--- config.mk ---
export PLATFORM = asap7
export DESIGN_NAME = l1_ahb_mtx_out_stage
export DESIGN_NICKNAME = d
export VERILOG_FILES = /design/src/rtl/l1_ahb_mtx_pkg.sv /design/src/rtl/l1_ahb_mtx_rr_arb.sv /design/src/rtl/l1_ahb_mtx_out_stage.sv
export SDC_FILE = /design/constraint.sdc
export NUM_CORES = 1
export LEC_CHECK = 0
export BUFFER_PORTS_ARGS = -buffer_cell BUFx2_ASAP7_75t_R
export CORE_AREA = 1 1 12.2 12.4
export CORNER = TC
export DETAILED_ROUTE_END_ITERATION = 10
export DIE_AREA = 0 0 13.2 13.4
export PLACE_DENSITY = 0.68
export SETUP_SLACK_MARGIN = 10.0
export SLEW_MARGIN = 20
export SYNTH_ARGS = -nofsm -noshare
export SYNTH_HDL_FRONTEND = slang
export SYNTH_HIERARCHICAL = 1
export SYNTH_MINIMUM_KEEP_SIZE = 0
export SYNTH_SLANG_ARGS = --single-unit
--- constraint.sdc ---
# times in ps, capacitances in fF
create_clock -name HCLK -period 720 [get_ports HCLK]
set_clock_uncertainty 10 [all_clocks]
set_input_delay 72 -clock HCLK [delete_from_list [all_inputs] [get_ports HCLK]]
set_output_delay 72 -clock HCLK [all_outputs]
set_load 5 [all_outputs]
--- src/rtl/l1_ahb_mtx_pkg.sv ---
// Shared AHB encodings and helpers for the L1 bus matrix.
package l1_ahb_mtx_pkg;

    typedef enum logic [1:0] {
        HTRANS_IDLE   = 2'b00,
        HTRANS_BUSY   = 2'b01,
        HTRANS_NONSEQ = 2'b10,
        HTRANS_SEQ    = 2'b11
    } htrans_e;

    typedef enum logic [2:0] {
        HBURST_SINGLE = 3'd0,
        HBURST_INCR   = 3'd1,
        HBURST_WRAP4  = 3'd2,
        HBURST_INCR4  = 3'd3,
        HBURST_WRAP8  = 3'd4,
        HBURST_INCR8  = 3'd5,
        HBURST_WRAP16 = 3'd6,
        HBURST_INCR16 = 3'd7
    } hburst_e;

    // Beats still to come after the NONSEQ of a fixed-length burst; 0 otherwise.
    function automatic logic [3:0] burst_beats(input logic [2:0] hburst);
        case (hburst)
            HBURST_WRAP4,  HBURST_INCR4:  return 4'd3;
            HBURST_WRAP8,  HBURST_INCR8:  return 4'd7;
            HBURST_WRAP16, HBURST_INCR16: return 4'd15;
            default:                      return 4'd0;
        endcase
    endfunction

endpackage

--- src/rtl/l1_ahb_mtx_rr_arb.sv ---
// Combinational round-robin pick: first requester above 'last', wrapping.
module l1_ahb_mtx_rr_arb
    import l1_ahb_mtx_pkg::*;
#(
    parameter int NUM_IN = 3,
    parameter int IDX_W  = 2
) (
    input  logic [NUM_IN-1:0] req,
    input  logic [IDX_W-1:0]  last,
    output logic [IDX_W-1:0]  winner,
    output logic              any
);

    // Scan from last+1 upward modulo NUM_IN; the first hit wins.
    always_comb begin
        winner = '0;
        any    = 1'b0;
        for (int k = 1; k <= NUM_IN; k++) begin
            if (!any && req[(int'(last) + k) % NUM_IN]) begin
                any    = 1'b1;
                winner = IDX_W'((int'(last) + k) % NUM_IN);
            end
        end
    end

endmodule

--- src/rtl/l1_ahb_mtx_out_stage.sv ---
// Slave-facing output stage of the L1 AHB matrix: round-robin arbitration
// that never splits bursts or locked sequences, address/control mux and
// data-phase write-data steering.
module l1_ahb_mtx_out_stage
    import l1_ahb_mtx_pkg::*;
#(
    parameter int NUM_IN = 3,
    parameter int ADDR_W = 32,
    parameter int DATA_W = 32
) (
    input  logic                       HCLK,
    input  logic                       HRESETn,
    input  logic                       HREADYM,
    input  logic [NUM_IN-1:0]          sel_op,
    input  logic [NUM_IN*ADDR_W-1:0]   addr_op,
    input  logic [NUM_IN*2-1:0]        trans_op,
    input  logic [NUM_IN-1:0]          write_op,
    input  logic [NUM_IN*3-1:0]        size_op,
    input  logic [NUM_IN*3-1:0]        burst_op,
    input  logic [NUM_IN*4-1:0]        prot_op,
    input  logic [NUM_IN-1:0]          mastlock_op,
    input  logic [NUM_IN*DATA_W-1:0]   wdata_op,
    output logic [NUM_IN-1:0]          active_op,
    output logic                       HSELM,
    output logic [ADDR_W-1:0]          HADDRM,
    output logic [1:0]                 HTRANSM,
    output logic                       HWRITEM,
    output logic [2:0]                 HSIZEM,
    output logic [2:0]                 HBURSTM,
    output logic [3:0]                 HPROTM,
    output logic                       HMASTLOCKM,
    output logic [DATA_W-1:0]          HWDATAM
);

    localparam int IDX_W = (NUM_IN > 1) ? $clog2(NUM_IN) : 1;

    logic [IDX_W-1:0]  grant;
    logic [IDX_W-1:0]  last;
    logic              no_port;
    logic [3:0]        beat_cnt;
    logic [IDX_W-1:0]  data_port;

    logic [NUM_IN-1:0] req;
    logic [IDX_W-1:0]  winner;
    logic              any;
    logic              hold;
    logic [3:0]        beat_nxt;

    // Requests: selected and not idle.
    always_comb begin
        req = '0;
        for (int i = 0; i < NUM_IN; i++) begin
            req[i] = sel_op[i] && (trans_op[2*i +: 2] != HTRANS_IDLE);
        end
    end

    l1_ahb_mtx_rr_arb #(
        .NUM_IN (NUM_IN),
        .IDX_W  (IDX_W)
    ) u_arb (
        .req    (req),
        .last   (last),
        .winner (winner),
        .any    (any)
    );

    // Address-phase mux; a parked port keeps its controls but shows no transfer.
    always_comb begin
        HSELM      = ~no_port & sel_op[grant];
        HTRANSM    = HSELM ? trans_op[int'(grant)*2 +: 2] : HTRANS_IDLE;
        HMASTLOCKM = ~no_port & mastlock_op[grant];
        HADDRM     = addr_op[int'(grant)*ADDR_W +: ADDR_W];
        HWRITEM    = write_op[grant];
        HSIZEM     = size_op[int'(grant)*3 +: 3];
        HBURSTM    = burst_op[int'(grant)*3 +: 3];
        HPROTM     = prot_op[int'(grant)*4 +: 4];
        HWDATAM    = wdata_op[int'(data_port)*DATA_W +: DATA_W];
        active_op  = '0;
        for (int i = 0; i < NUM_IN; i++) begin
            active_op[i] = ~no_port & (grant == IDX_W'(i)) & sel_op[i];
        end
    end

    // Burst/lock tracking from the beat currently on the slave bus.
    always_comb begin
        hold     = 1'b0;
        beat_nxt = beat_cnt;
        case (HTRANSM)
            HTRANS_IDLE: hold = 1'b0;
            HTRANS_BUSY: hold = 1'b1;
            HTRANS_NONSEQ: begin
                if (HBURSTM == HBURST_SINGLE) begin
                    hold = 1'b0;
                end else if (HBURSTM == HBURST_INCR) begin
                    hold     = 1'b1;
                    beat_nxt = 4'd0;
                end else begin
                    hold     = 1'b1;
                    beat_nxt = burst_beats(HBURSTM);
                end
            end
            HTRANS_SEQ: begin
                if (HBURSTM == HBURST_INCR) begin
                    hold = 1'b1;
                end else begin
                    beat_nxt = beat_cnt - 4'd1;
                    hold     = (beat_nxt != 4'd0);
                end
            end
            default: hold = 1'b0;
        endcase
        if (HMASTLOCKM) begin
            hold = 1'b1;
        end
    end

    // Arbitration and data-phase owner, advancing only on accepted beats.
    always_ff @(posedge HCLK or negedge HRESETn) begin
        if (!HRESETn) begin
            grant     <= '0;
            last      <= IDX_W'(NUM_IN - 1);
            no_port   <= 1'b1;
            beat_cnt  <= 4'd0;
            data_port <= '0;
        end else if (HREADYM) begin
            beat_cnt  <= beat_nxt;
            data_port <= grant;
            if (!hold) begin
                if (any) begin
                    grant   <= winner;
                    last    <= winner;
                    no_port <= 1'b0;
                end else begin
                    no_port <= 1'b1;
                end
            end
        end
    end

endmodule

### Word-level counts from Yosys, hierarchy flattened

Cells that the tools add are included.

* register bits after elaboration: 11
* input port bits: 240
* output and inout port bits: 82

* $add $sub $neg: 4
* multipliers: 1
* div/mod/pow operators: 3
* order comparisons: 4
* equality and inequality tests: 14
* shift-type cells: 6
* mux-type cells: 32
* bitwise operators: 10
* reduce and logical (&&, ||, !) cells: 21

Operator list (count)
* 96-bit by 8-bit variable part select with 32-bit output: 2
* 32-bit by 4-bit < comparator with 1-bit output, second input constant: 3
* 32-bit by 3-bit remainder unit with 32-bit output, second input constant: 3
* 9-bit by 32-bit variable part select with 3-bit output: 1
* 1-bit two-way mux: 16
* 1-bit binary-select mux with 2-bit select: 6
* 3-bit equality test, second input constant: 4
* 4-bit two-way mux: 3
* 4-bit one-hot mux with 3 select lines: 1
* 12-bit by 5-bit variable part select with 4-bit output: 1
* 9-bit by 5-bit variable part select with 3-bit output: 1
* 1-bit AND: 8
* 2-bit two-way mux: 4
* 4-bit one-hot mux with 2 select lines: 1
* 2-bit nonzero test: 4
* 2-bit by 2-bit adder with 3-bit output, second input constant: 2
* 2-bit equality test, second input constant: 3
* 3-bit by 2-bit equality test with 1-bit output, second input constant: 2
* 2-bit OR reduction: 3
* 6-bit by 4-bit variable part select with 2-bit output: 1
* 1-bit logical AND: 5
* 2-bit by 1-bit equality test with 1-bit output, second input constant: 2
* 2-bit logical NOT: 2
* 2-bit by 2-bit multiplier with 4-bit output, second input constant: 1
* other kinds (13): 16

### Depth between registers and ports, before layout

Gate-level depths: netlist of the first run.

* depth after elaboration: 13
* depth in mapped cells: 9

### Modules after synthesis

Netlist of the first run, hierarchy kept.

By module, submodules not included
* l1_ahb_mtx_out_stage: instances 1, cells each 348, area each 37.164 um2
* l1_ahb_mtx_rr_arb: instances 1, cells each 9, area each 0.933 um2

### Worst setup path before layout of the first run

OpenSTA, ideal clock, no wires.

* path type: register -> register
* start point: reg grant[0]
* end point: reg grant[0]
* library setup time: 19.0 ps
* arrival: 324.7 ps
* path slack: 366.3 ps
* cell stages (with the launch flop): 10
* path buffers: 1
* cell sequence: DFFASRHQNx1 BUFx6f AND2x2 AO21x1 AOI22x1 INVx2 OR4x1 OA211x2 AOI21x1 OA21x2

RTL lines
* start: declaration: line l1_ahb_mtx_out_stage.sv:37 `logic [IDX_W-1:0] grant;`
* start signal: assignment: line l1_ahb_mtx_out_stage.sv:130 `grant <= winner;`
* 2-bit by 2-bit multiplier with 4-bit output *: line l1_ahb_mtx_out_stage.sv:75 `HBURSTM = burst_op[int'(grant)*3 +: 3];`
* 9-bit by 5-bit variable part select with 3-bit output *: line l1_ahb_mtx_out_stage.sv:75
* via HBURSTM[0]: line l1_ahb_mtx_out_stage.sv:29 `output logic [2:0] HBURSTM,`
* 3-bit by 1-bit equality test with 1-bit output / 3-bit logical NOT (equally long branches): line l1_ahb_mtx_out_stage.sv:103, l1_ahb_mtx_out_stage.sv:92
* 1-bit two-way mux (on tied branches): line l1_ahb_mtx_out_stage.sv:103, l1_ahb_mtx_out_stage.sv:92
* 1-bit one-hot mux with 4 select lines *: line l1_ahb_mtx_out_stage.sv:88 `case (HTRANSM)`
* 1-bit two-way mux *: line l1_ahb_mtx_out_stage.sv:112 `if (HMASTLOCKM) begin`
* 1-bit inverter (no line) *
* 3-bit AND reduction (no line) *

Mark *: on every way through the listed nets, which the timed path passes. The rest lies on a longest branch. The select of a mux whose other input is x is not followed.
A chain may end at the register's enable or synchronous reset.

### Worst setup path in the final report of the first run

* start point: reg data_port[1]
* end point: out HWDATAM[4]

* word-level cells in the longest chain between the ends: 1

Ends and longest elaborated chain
* start: declaration: line l1_ahb_mtx_out_stage.sv:41 `logic [IDX_W-1:0] data_port;`
* start signal: assignment: line l1_ahb_mtx_out_stage.sv:127 `data_port <= grant;`
* 96-bit by 8-bit variable part select with 32-bit output: line l1_ahb_mtx_out_stage.sv:77 `HWDATAM = wdata_op[int'(data_port)*DATA_W +: DATA_W];`
* end: declaration: line l1_ahb_mtx_out_stage.sv:32 `output logic [DATA_W-1:0] HWDATAM`

Every way passes these cells.

==> results.toml, run 1 <==
[yosys]
synth_flop_cell = "DFFASRHQNx1"
synth_area_sq_um = 38.10
synth_seq_cells = 10
seq_area_frac_synth_pct = 9.950
synth_cell_type_count = 31
async_flop_share_pct = 100.0
syn_area_per_cell_sq_um = 0.1067
synth_cells = 357
yosysWarnings = 33

[timing]
final-hold-violation-count = 0
max-slew-margin-rel_pct = 29.12
fin_hold_ws_ps = 12.66
finalCritPeriodShare_pct = 73.96
tightest_slew_ps = 226.8
setup_violations = 0
max_freq_ghz = 1.878
rsz0062_at_grt = "no"
tns_ps = 0
slew_viol_final = 0
period_needed_ps = 532.5

[worst_setup_path]
slowest_stage = "INVx1"
path_cells = "INVx1, AO21x1, AO22x1, BUFx2"
path_class = "reg -> out"
setup.worst_path.end = "HWDATAM[4]"
cpPeakStageDelay_ps = 142
cp-end-kind = "output pin"
required_ps = 638
cpLargestDelayFamily = "buffers and inverters"
reg2reg_slack_ps = 222
setup.worst_path.start = "data_port[1]"
r2r_start = "grant[0]"
crit_arrival_ps = 451
startpoint_type = "flop"
worst-path-stages = 4
critPathMaxFanout = 34
worst_r2r_path_depth = 8
r2r-end = "grant[0]"
path_buf_inv = 2

[cts]
clk_latency_ps = 48
cts_tree = "done"
cts_buffers = 3
cts-resized-gates = 0
htree_num_levels = 1
postCtsSetupBuffers = 0
cts-root-buf = "BUFx4"
cts_max_path_buffers = 2
clock-sinks = 10
clk_pin_slew_ps = 15
hold_buffers = 0

[floorplanning]
core_sq_um = 123.1
die_x_um = 13.20
ios = 322
rows = 41
initial_core_util_pct = 30.94
die_height_um = 13.40
dieArea_sq_um = 176.9

[cells_and_area]
syn2layout_area_growth_pct = 63.30
nFillCells = 671
antenna_cells = 0
drive_above_1_share_pct = 66.67
finish.net_count = 898

[outcome]
status = "finished clean"

[placed_design]
dp_hpwl_mm = 1.323
gp_congestion = 0.5937
placement.io_buffers = 321

[flow_run]
maxCapViolCount = 0

[min_path]
hp-class = "in -> async"

[grt]
grt_max_degree = 53
grt_pass1_wl_mm = 2.377
grt_use_total_pct = 10.22
first_global_vias = 4820
grt.overflow.total = 0

[detailed_routing]
drt-wirelength-per-cell_um = 2.112
routed_via_density = 6.572
firstDrtPassIters = 3
via_count = 4857
totalWireLength_mm = 1.561
ant_nets = 0
drt-initial-drc-count = 104
drc = 0

[power_and_ir_drop]
p_per_area_nw_per_um2 = 8807
switching_share_pct = 54.48
vdd_drop_max_v = 0.004209
power_leakage_uw = 0.04971
internal_power_uw = 249.4
power_frac_seq_pct = 7.9
pwr-share-comb_pct = 88.9
p_sw_uw = 298.5
clkPwrFrac_pct = 3.3
## layout by cell type, fill, tap and decap left out
cell	synthesis	layout
AND2x2	85	85
AND2x4	1	1
AND3x1	3	3
AND4x1	2	2
AND5x1	1	1
AO211x2	2	2
AO21x1	83	83
AO22x1	77	77
AO22x2	2	2
AO32x1	1	1
AOI21x1	4	4
AOI22x1	1	1
BUFx2	33	321
BUFx3	2	2
BUFx4	0	3
BUFx8	0	1
DFFASRHQNx1	10	10
INVx1	8	8
INVx2	3	3
INVx8	1	1
NAND2x1	7	7
NAND3x1	2	2
NOR2x1	2	2
OA211x2	5	5
OA21x2	10	10
OAI21x1	2	2
OAI22x1	2	2
OR2x2	1	1
OR3x1	3	3
OR4x1	1	1
TIEHIx1	1	10
XNOR2x2	1	1
## sequential cells by signal (all words and copies together), names as in the netlist
register,count
grant,2
last,1
data_port,2
no_port,1
beat_cnt,4
## power groups by stage
stage	registers, uW	clock network [uW]	logic [uW]
2_1_floorplan	36.6	0	386
3_3_place_gp	43.2	0	485
3_5_place_dp	43.5	0	489
4_1_cts	43.3	17.9	490
5_1_grt	44.5	18.4	508
6_report	43.0	17.8	487
## how the worst min path moves through the flow
stage	slack (ps)	to	start	depth (start not counted)
after floorplan	35	last[1]	HRESETn	0
after global placement	54	beat_cnt[1]	beat_cnt[1]	1
after detailed placement	55	beat_cnt[1]	beat_cnt[1]	1
after CTS	14	grant[1]	HRESETn	1
after global routing	13	beat_cnt[3]	HRESETn	1
final	13	beat_cnt[3]	HRESETn	1
## logic make-up after synthesis
family                 Yosys count  share of synthesized area [%]
buffers and inverters           48                          8.917
flip-flops                      10                          9.950
AO/OA/AOI/OAI                  189                          55.07
other                            1                         0.1148
XOR/XNOR                         1                         0.4210
AND/OR/NAND/NOR                108                          25.53
## metrics by stage
step	instance area [sq um]	cells	worst slack (ps)	total power (uW)	util, %
after CTS	62.21	739	186.2	551.0	50.52
after global placement	61.73	735	233.5	528.2	50.13
after global routing	62.21	739	164.3	570.7	50.52
after detailed placement	61.73	735	226.5	532.5	50.13
after floorplan	38.49	366	366.3	422.7	-
final	62.21	739	187.5	547.9	50.52
## routing by layer
metal  up-vias  GRT usage (%)  routed length [um]
M4         137          7.927                 312
M5           2          5.366                 139
M6           0              0                   0
M1        1908              -                   -
M3         491          17.52                 609
M2        2319          20.15                 500
M7           -              0                   0
## cell usage after synthesis, types with 3 or more instances
| library cell | number | share of area (%) |
|---|---|---|
| AND2x2 | 85 | 20 |
| DFFASRHQNx1 | 10 | 10 |
| NAND2x1 | 7 | 1.6 |
| AO21x1 | 83 | 19 |
| BUFx2 | 33 | 6.3 |
| AND3x1 | 3 | 0.69 |
| INVx2 | 3 | 0.46 |
| OR3x1 | 3 | 0.69 |
| AOI21x1 | 4 | 1.2 |
| AO22x1 | 77 | 27 |
| OA21x2 | 10 | 2.7 |
| INVx1 | 8 | 0.92 |
| OA211x2 | 5 | 1.5 |
## layout make-up
class,count,area [sq um],share of cell area [%]
Timing Repair Buffer,323,23.58,37.90
Multi-Input combinational cell,298,30.87,49.61
Inverter,12,0.6707,1.078
Sequential cell,10,3.791,6.093
Tie cell,10,0.4374,0.7031
Clock buffer,4,0.4811,0.7734
Tap cell,82,2.391,3.843
(Power assumes the default switching activity.)
==> inputs of run 2 (changes only) <==
==> constraint.sdc (replaced) <==
# times in ps, capacitances in fF
create_clock -name HCLK -period 510 [get_ports HCLK]
set_clock_uncertainty 10 [all_clocks]
set_input_delay 51 -clock HCLK [delete_from_list [all_inputs] [get_ports HCLK]]
set_output_delay 51 -clock HCLK [all_outputs]
set_load 5 [all_outputs]
==> run 2 against run 1 <==
  * Total power up 42%
  * Utilization up 0.34 points
  * Die area unchanged
  * Worst setup slack worse by 140 ps
  * Worst hold slack worse by 4.6 ps
  * Sequential share of layout area about the same
  * Routed wire length up 0.19%
  * Critical endpoint is now HMASTLOCKM
==> results.toml, run 2 (same netlist as run 1, synthesis figures left out) <==
[outcome]
status = "finished clean"

[power_and_ir_drop]
internal_power_uw = 353.2
power_leakage_uw = 0.05022
p_sw_uw = 424.5
clkPwrFrac_pct = 3.2
switching_share_pct = 54.58
p_per_area_nw_per_um2 = 12420
power_frac_seq_pct = 7.3
power_uw = 777.7
vdd_drop_max_v = 0.005080
pwr-share-comb_pct = 89.5

[cells_and_area]
layout_common_cells = "BUFx2 (322), AND2x2 (85), AO21x1 (83), AO22x1 (77)"
layout_commonest_cell = "BUFx2"
final_cell_area_sq_um = 62.64
finish.net_count = 903
antenna_cells = 0
largest_reg_flops = 4
syn2layout_area_growth_pct = 64.41
reg.largest.list = "beat_cnt: 4 flops, data_port: 2 flops, grant: 2 flops"
largest-register = "beat_cnt"
drive_above_1_share_pct = 66.92

[cts]
cts-root-buf = "BUFx4"
clock-sinks = 10
cts_buffers = 3
postCtsSetupBuffers = 0
htree_num_levels = 1
cts-resized-gates = 0
clk_pin_slew_ps = 15
cts_tree = "done"
cts_max_path_buffers = 2
clk_latency_ps = 47

[timing]
tns_ps = 0
max-slew-margin-rel_pct = 31.75
tightest_slew_ps = 218.4
finalCritPeriodShare_pct = 90.43
setup_violations = 0
slew_viol_final = 0
fin_ws_ps = 48.83
final-hold-violation-count = 0
max_freq_ghz = 2.168
period_needed_ps = 461.2
rsz0062_at_grt = "no"

[detailed_routing]
route.m3.wl_um = 606
totalWireLength_mm = 1.564
firstDrtPassIters = 4
drt-wirelength-per-cell_um = 2.102
drc = 0
wl_m2_um = 518
via_count = 4908
routed_via_density = 6.597
wl_m4_um = 304
drt-initial-drc-count = 57
ant_nets = 0

[flow_run]
maxCapViolCount = 0

[placed_design]
dp_hpwl_mm = 1.338
pre_cts_ws_ps = 96.96
gp_congestion = 0.5887
placed_cell_area_sq_um = 62.08
placement.io_buffers = 321

[grt]
grt_pass1_wl_mm = 2.335
grt_max_degree = 42
grt.overflow.total = 0
grt_use_total_pct = 10.04
first_global_vias = 4806

[floorplanning]
die_height_um = 13.40
initial_core_util_pct = 30.94
rows = 41
core_sq_um = 123.1
ios = 322
die_x_um = 13.20
dieArea_sq_um = 176.9

[worst_setup_path]
cp-end-kind = "output pin"
critPathMaxFanout = 41
crit_arrival_ps = 400
startpoint_type = "flop"
path_class = "reg -> out"
required_ps = 449

[min_path]
hp-class = "in -> async"
[run 2: cell count changes in the layout (fill, tap and decap cells not counted), sizes merged]
| cell | change |
|---|---|
| BUF | +5 |
[run 2: cell type report]
cell class                 count  area [sq um]
multi-input combinational    298         30.87
timing repair buffer         328         24.00
clock buffer                   4        0.4811
sequential                    10         3.791
tie                           10        0.4374
fill                         696         60.51
tap                           82         2.391
inverter                      12        0.6707
[run 2: power groups by stage]
stage	Combinational, uW	Sequential, uW	Clock (uW)
2_1_floorplan	545	51.7	0
3_3_place_gp	693	56.9	0
3_5_place_dp	696	57.3	0
4_1_cts	698	57.0	25.0
5_1_grt	722	58.3	26.5
6_report	696	57.0	25.0
[run 2: final timing paths]
kind / startpoint / endpoint / slack [ps] / cells after the start
setup reg to reg: grant[0] / last[1] / 96 / 8
setup / recovery: grant[0] / HMASTLOCKM / 49 / 7
max in group asynchronous: HRESETn / last[1] / 450 / 2
min in group HCLK: HREADYM / data_port[0] / 28 / 3
hold reg to reg: beat_cnt[1] / beat_cnt[1] / 55 / 1
hold / removal: HRESETn / data_port[1] / 8 / 2
[run 2: metrics by stage]
step                std cells  util (%)  hold slack, ps
finish                    744     50.86           8.043
global placement          739     50.41           43.85
floorplan                 366         -           14.33
global route              744     50.86           6.942
CTS                       744     50.86           8.395
detailed placement        739     50.41           44.66
[run 2: per-layer routing]
metal,share of wire [%],GRT usage (%),vias up
M1,-,-,1918
M3,39,17.19,486
M6,0,0,0
M7,0,0,-
M5,8.6,5.061,0
M2,33,19.78,2386
M4,19,8.061,118
[run 2: what timing repair did]
action / CTS / global route
setup endpoints to repair: 0 / 0
hold buffers: 1 / 0
hold endpoints to repair: 10 / 0
[run 2: critical path: stages (launching register included)]
cell and delay [ps]:
DFFASRHQNx1 108, INVx2 44, BUFx3 62, AO21x1 37, AO22x1 28, NAND2x1 21, INVx1 13, BUFx2 29
==> inputs of run 3 (changes only) <==
--- a/config.mk
+++ b/config.mk
@@ -6,11 +6,12 @@
 export NUM_CORES = 1
 export LEC_CHECK = 0
 export BUFFER_PORTS_ARGS = -buffer_cell BUFx2_ASAP7_75t_R
-export CORE_AREA = 1 1 12.2 12.4
+export CORE_AREA = 1 1 12.4 12.6
 export CORNER = TC
+export CTS_BUF_LIST = BUFx8_ASAP7_75t_R BUFx16f_ASAP7_75t_R
 export DETAILED_ROUTE_END_ITERATION = 10
-export DIE_AREA = 0 0 13.2 13.4
-export PLACE_DENSITY = 0.68
+export DIE_AREA = 0 0 13.4 13.6
+export PLACE_DENSITY = 0.66
 export SETUP_SLACK_MARGIN = 10.0
 export SLEW_MARGIN = 20
 export SYNTH_ARGS = -nofsm -noshare
@@ -18,3 +19,4 @@
 export SYNTH_HIERARCHICAL = 1
 export SYNTH_MINIMUM_KEEP_SIZE = 0
 export SYNTH_SLANG_ARGS = --single-unit
+export TNS_END_PERCENT = 30
==> run 3 against run 2 <==
  * Largest cell class unchanged
  * Critical path type unchanged
  * Total power up 1.1%
  * Count of clock-buffer cells in the layout unchanged
  * Largest power group unchanged
  * Sequential cell count unchanged
==> results.toml, run 3 (same netlist as run 1, synthesis figures left out) <==
[outcome]
status = "finished clean"

[timing]
setup_violations = 0
tns_ps = 0
rsz0062_at_grt = "no"
max_freq_ghz = 2.325
period_needed_ps = 430.2
tightest_slew_ps = 222.3
final-hold-violation-count = 0
finalCritPeriodShare_pct = 84.35
slew_viol_final = 0
max-slew-margin-rel_pct = 30.52
fin_ws_ps = 79.82

[detailed_routing]
totalWireLength_mm = 1.603
via_count = 4899
drt-wirelength-per-cell_um = 2.152
firstDrtPassIters = 3
drt-initial-drc-count = 82
routed_via_density = 6.576
drc = 0
ant_nets = 0

[power_and_ir_drop]
power_uw = 786.6
power_leakage_uw = 0.05050
vdd_drop_max_v = 0.003346
p_per_area_nw_per_um2 = 12520

[floorplanning]
ios = 322
die_height_um = 13.60
die_x_um = 13.40
dieArea_sq_um = 182.2
initial_core_util_pct = 29.63
rows = 42
core_sq_um = 128.6

[cts]
htree_num_levels = 1
cts_max_path_buffers = 2
cts-resized-gates = 0
postCtsSetupBuffers = 0
hold_buffers = 0
cts_buffers = 3
clk_latency_ps = 42
clock-sinks = 10
cts-root-buf = "BUFx8"
cts_tree = "done"
clk_pin_slew_ps = 11

[cells_and_area]
reg.largest.list = "beat_cnt: 4 flops, data_port: 2 flops, grant: 2 flops"
layout_common_cells = "BUFx2 (321), AND2x2 (85), AO21x1 (83), AO22x1 (77)"
largest-register = "beat_cnt"
drive_above_1_share_pct = 66.87
postLayoutCoreUtil_pct = 48.87
syn2layout_area_growth_pct = 64.94
largest_reg_flops = 4
layout_commonest_cell = "BUFx2"
final_cells = 745
finish.net_count = 902
antenna_cells = 0

[grt]
grt.overflow.total = 0
grt_use_total_pct = 10.08
first_global_vias = 4843
grt_max_degree = 44
grt_pass1_wl_mm = 2.375

[worst_setup_path]
startpoint_type = "flop"
cp-end-kind = "output pin"
critPathMaxFanout = 42
worst_r2r_path_depth = 8
reg2reg_slack_ps = 116
required_ps = 449
path_class = "reg -> out"
crit_arrival_ps = 369
r2r-end = "last[1]"
r2r_start = "grant[0]"

[placed_design]
pre_cts_ws_ps = 122.8
dp_hpwl_mm = 1.369
gp_congestion = 0.5867
place_inst = 741
placement.io_buffers = 321

[min_path]
hp-class = "in -> async"

[flow_run]
maxCapViolCount = 0
[run 3: cell type report]
type,count,area (sq um)
flip-flops and latches,10,3.791
clock buffers,4,0.6998
multi-input cells,298,30.87
repair buffers,327,23.93
well taps,84,2.449
inverters,12,0.6707
tie cells,10,0.4374
fillers,702,65.76
[run 3: how the worst max path moves through the flow]
stage | start | endpoint | slack, ps | cells after the start
global placement | grant[0] | last[1] | 128 | 8
floorplan | grant[0] | grant[0] | 156 | 9
finish | grant[0] | HMASTLOCKM | 80 | 7
detailed placement | grant[0] | grant[1] | 123 | 8
global route | grant[0] | HMASTLOCKM | 67 | 7
CTS | grant[0] | HMASTLOCKM | 83 | 7
[run 3: through the flow]
step           cell area [sq um]  hold slack (ps)
2_1_floorplan              38.49            14.33
3_3_place_gp               62.14            44.41
3_5_place_dp               62.14            44.71
4_1_cts                    62.84           0.6630
5_1_grt                    62.84           0.1776
6_report                   62.84           0.2196
[run 3: power by group]
| group | total (uW) | internal, uW | switching, uW |
|---|---|---|---|
| logic | 698 | 297 | 401 |
| clock network | 35.1 | 26.4 | 8.67 |
| registers | 53.4 | 38.4 | 15.0 |
[run 3: routing by layer]
| layer | up-vias | track usage, % | wire (um) | share of wire, % |
|---|---|---|---|---|
| M1 | 1916 | - | - | - |
| M2 | 2337 | 18.33 | 483 | 30 |
| M3 | 513 | 18.09 | 631 | 39 |
| M4 | 133 | 9.053 | 346 | 22 |
| M5 | 0 | 4.571 | 142 | 8.9 |
| M6 | 0 | 0 | 0 | 0 |
| M7 | - | 0 | 0 | 0 |
[run 3: worst max-delay path, stage by stage (launching register included)]
cell and delay, ps:
DFFASRHQNx1 86, INVx2 44, BUFx3 55, AO21x1 38, AO22x1 28, NAND2x1 22, INVx1 13, BUFx2 28
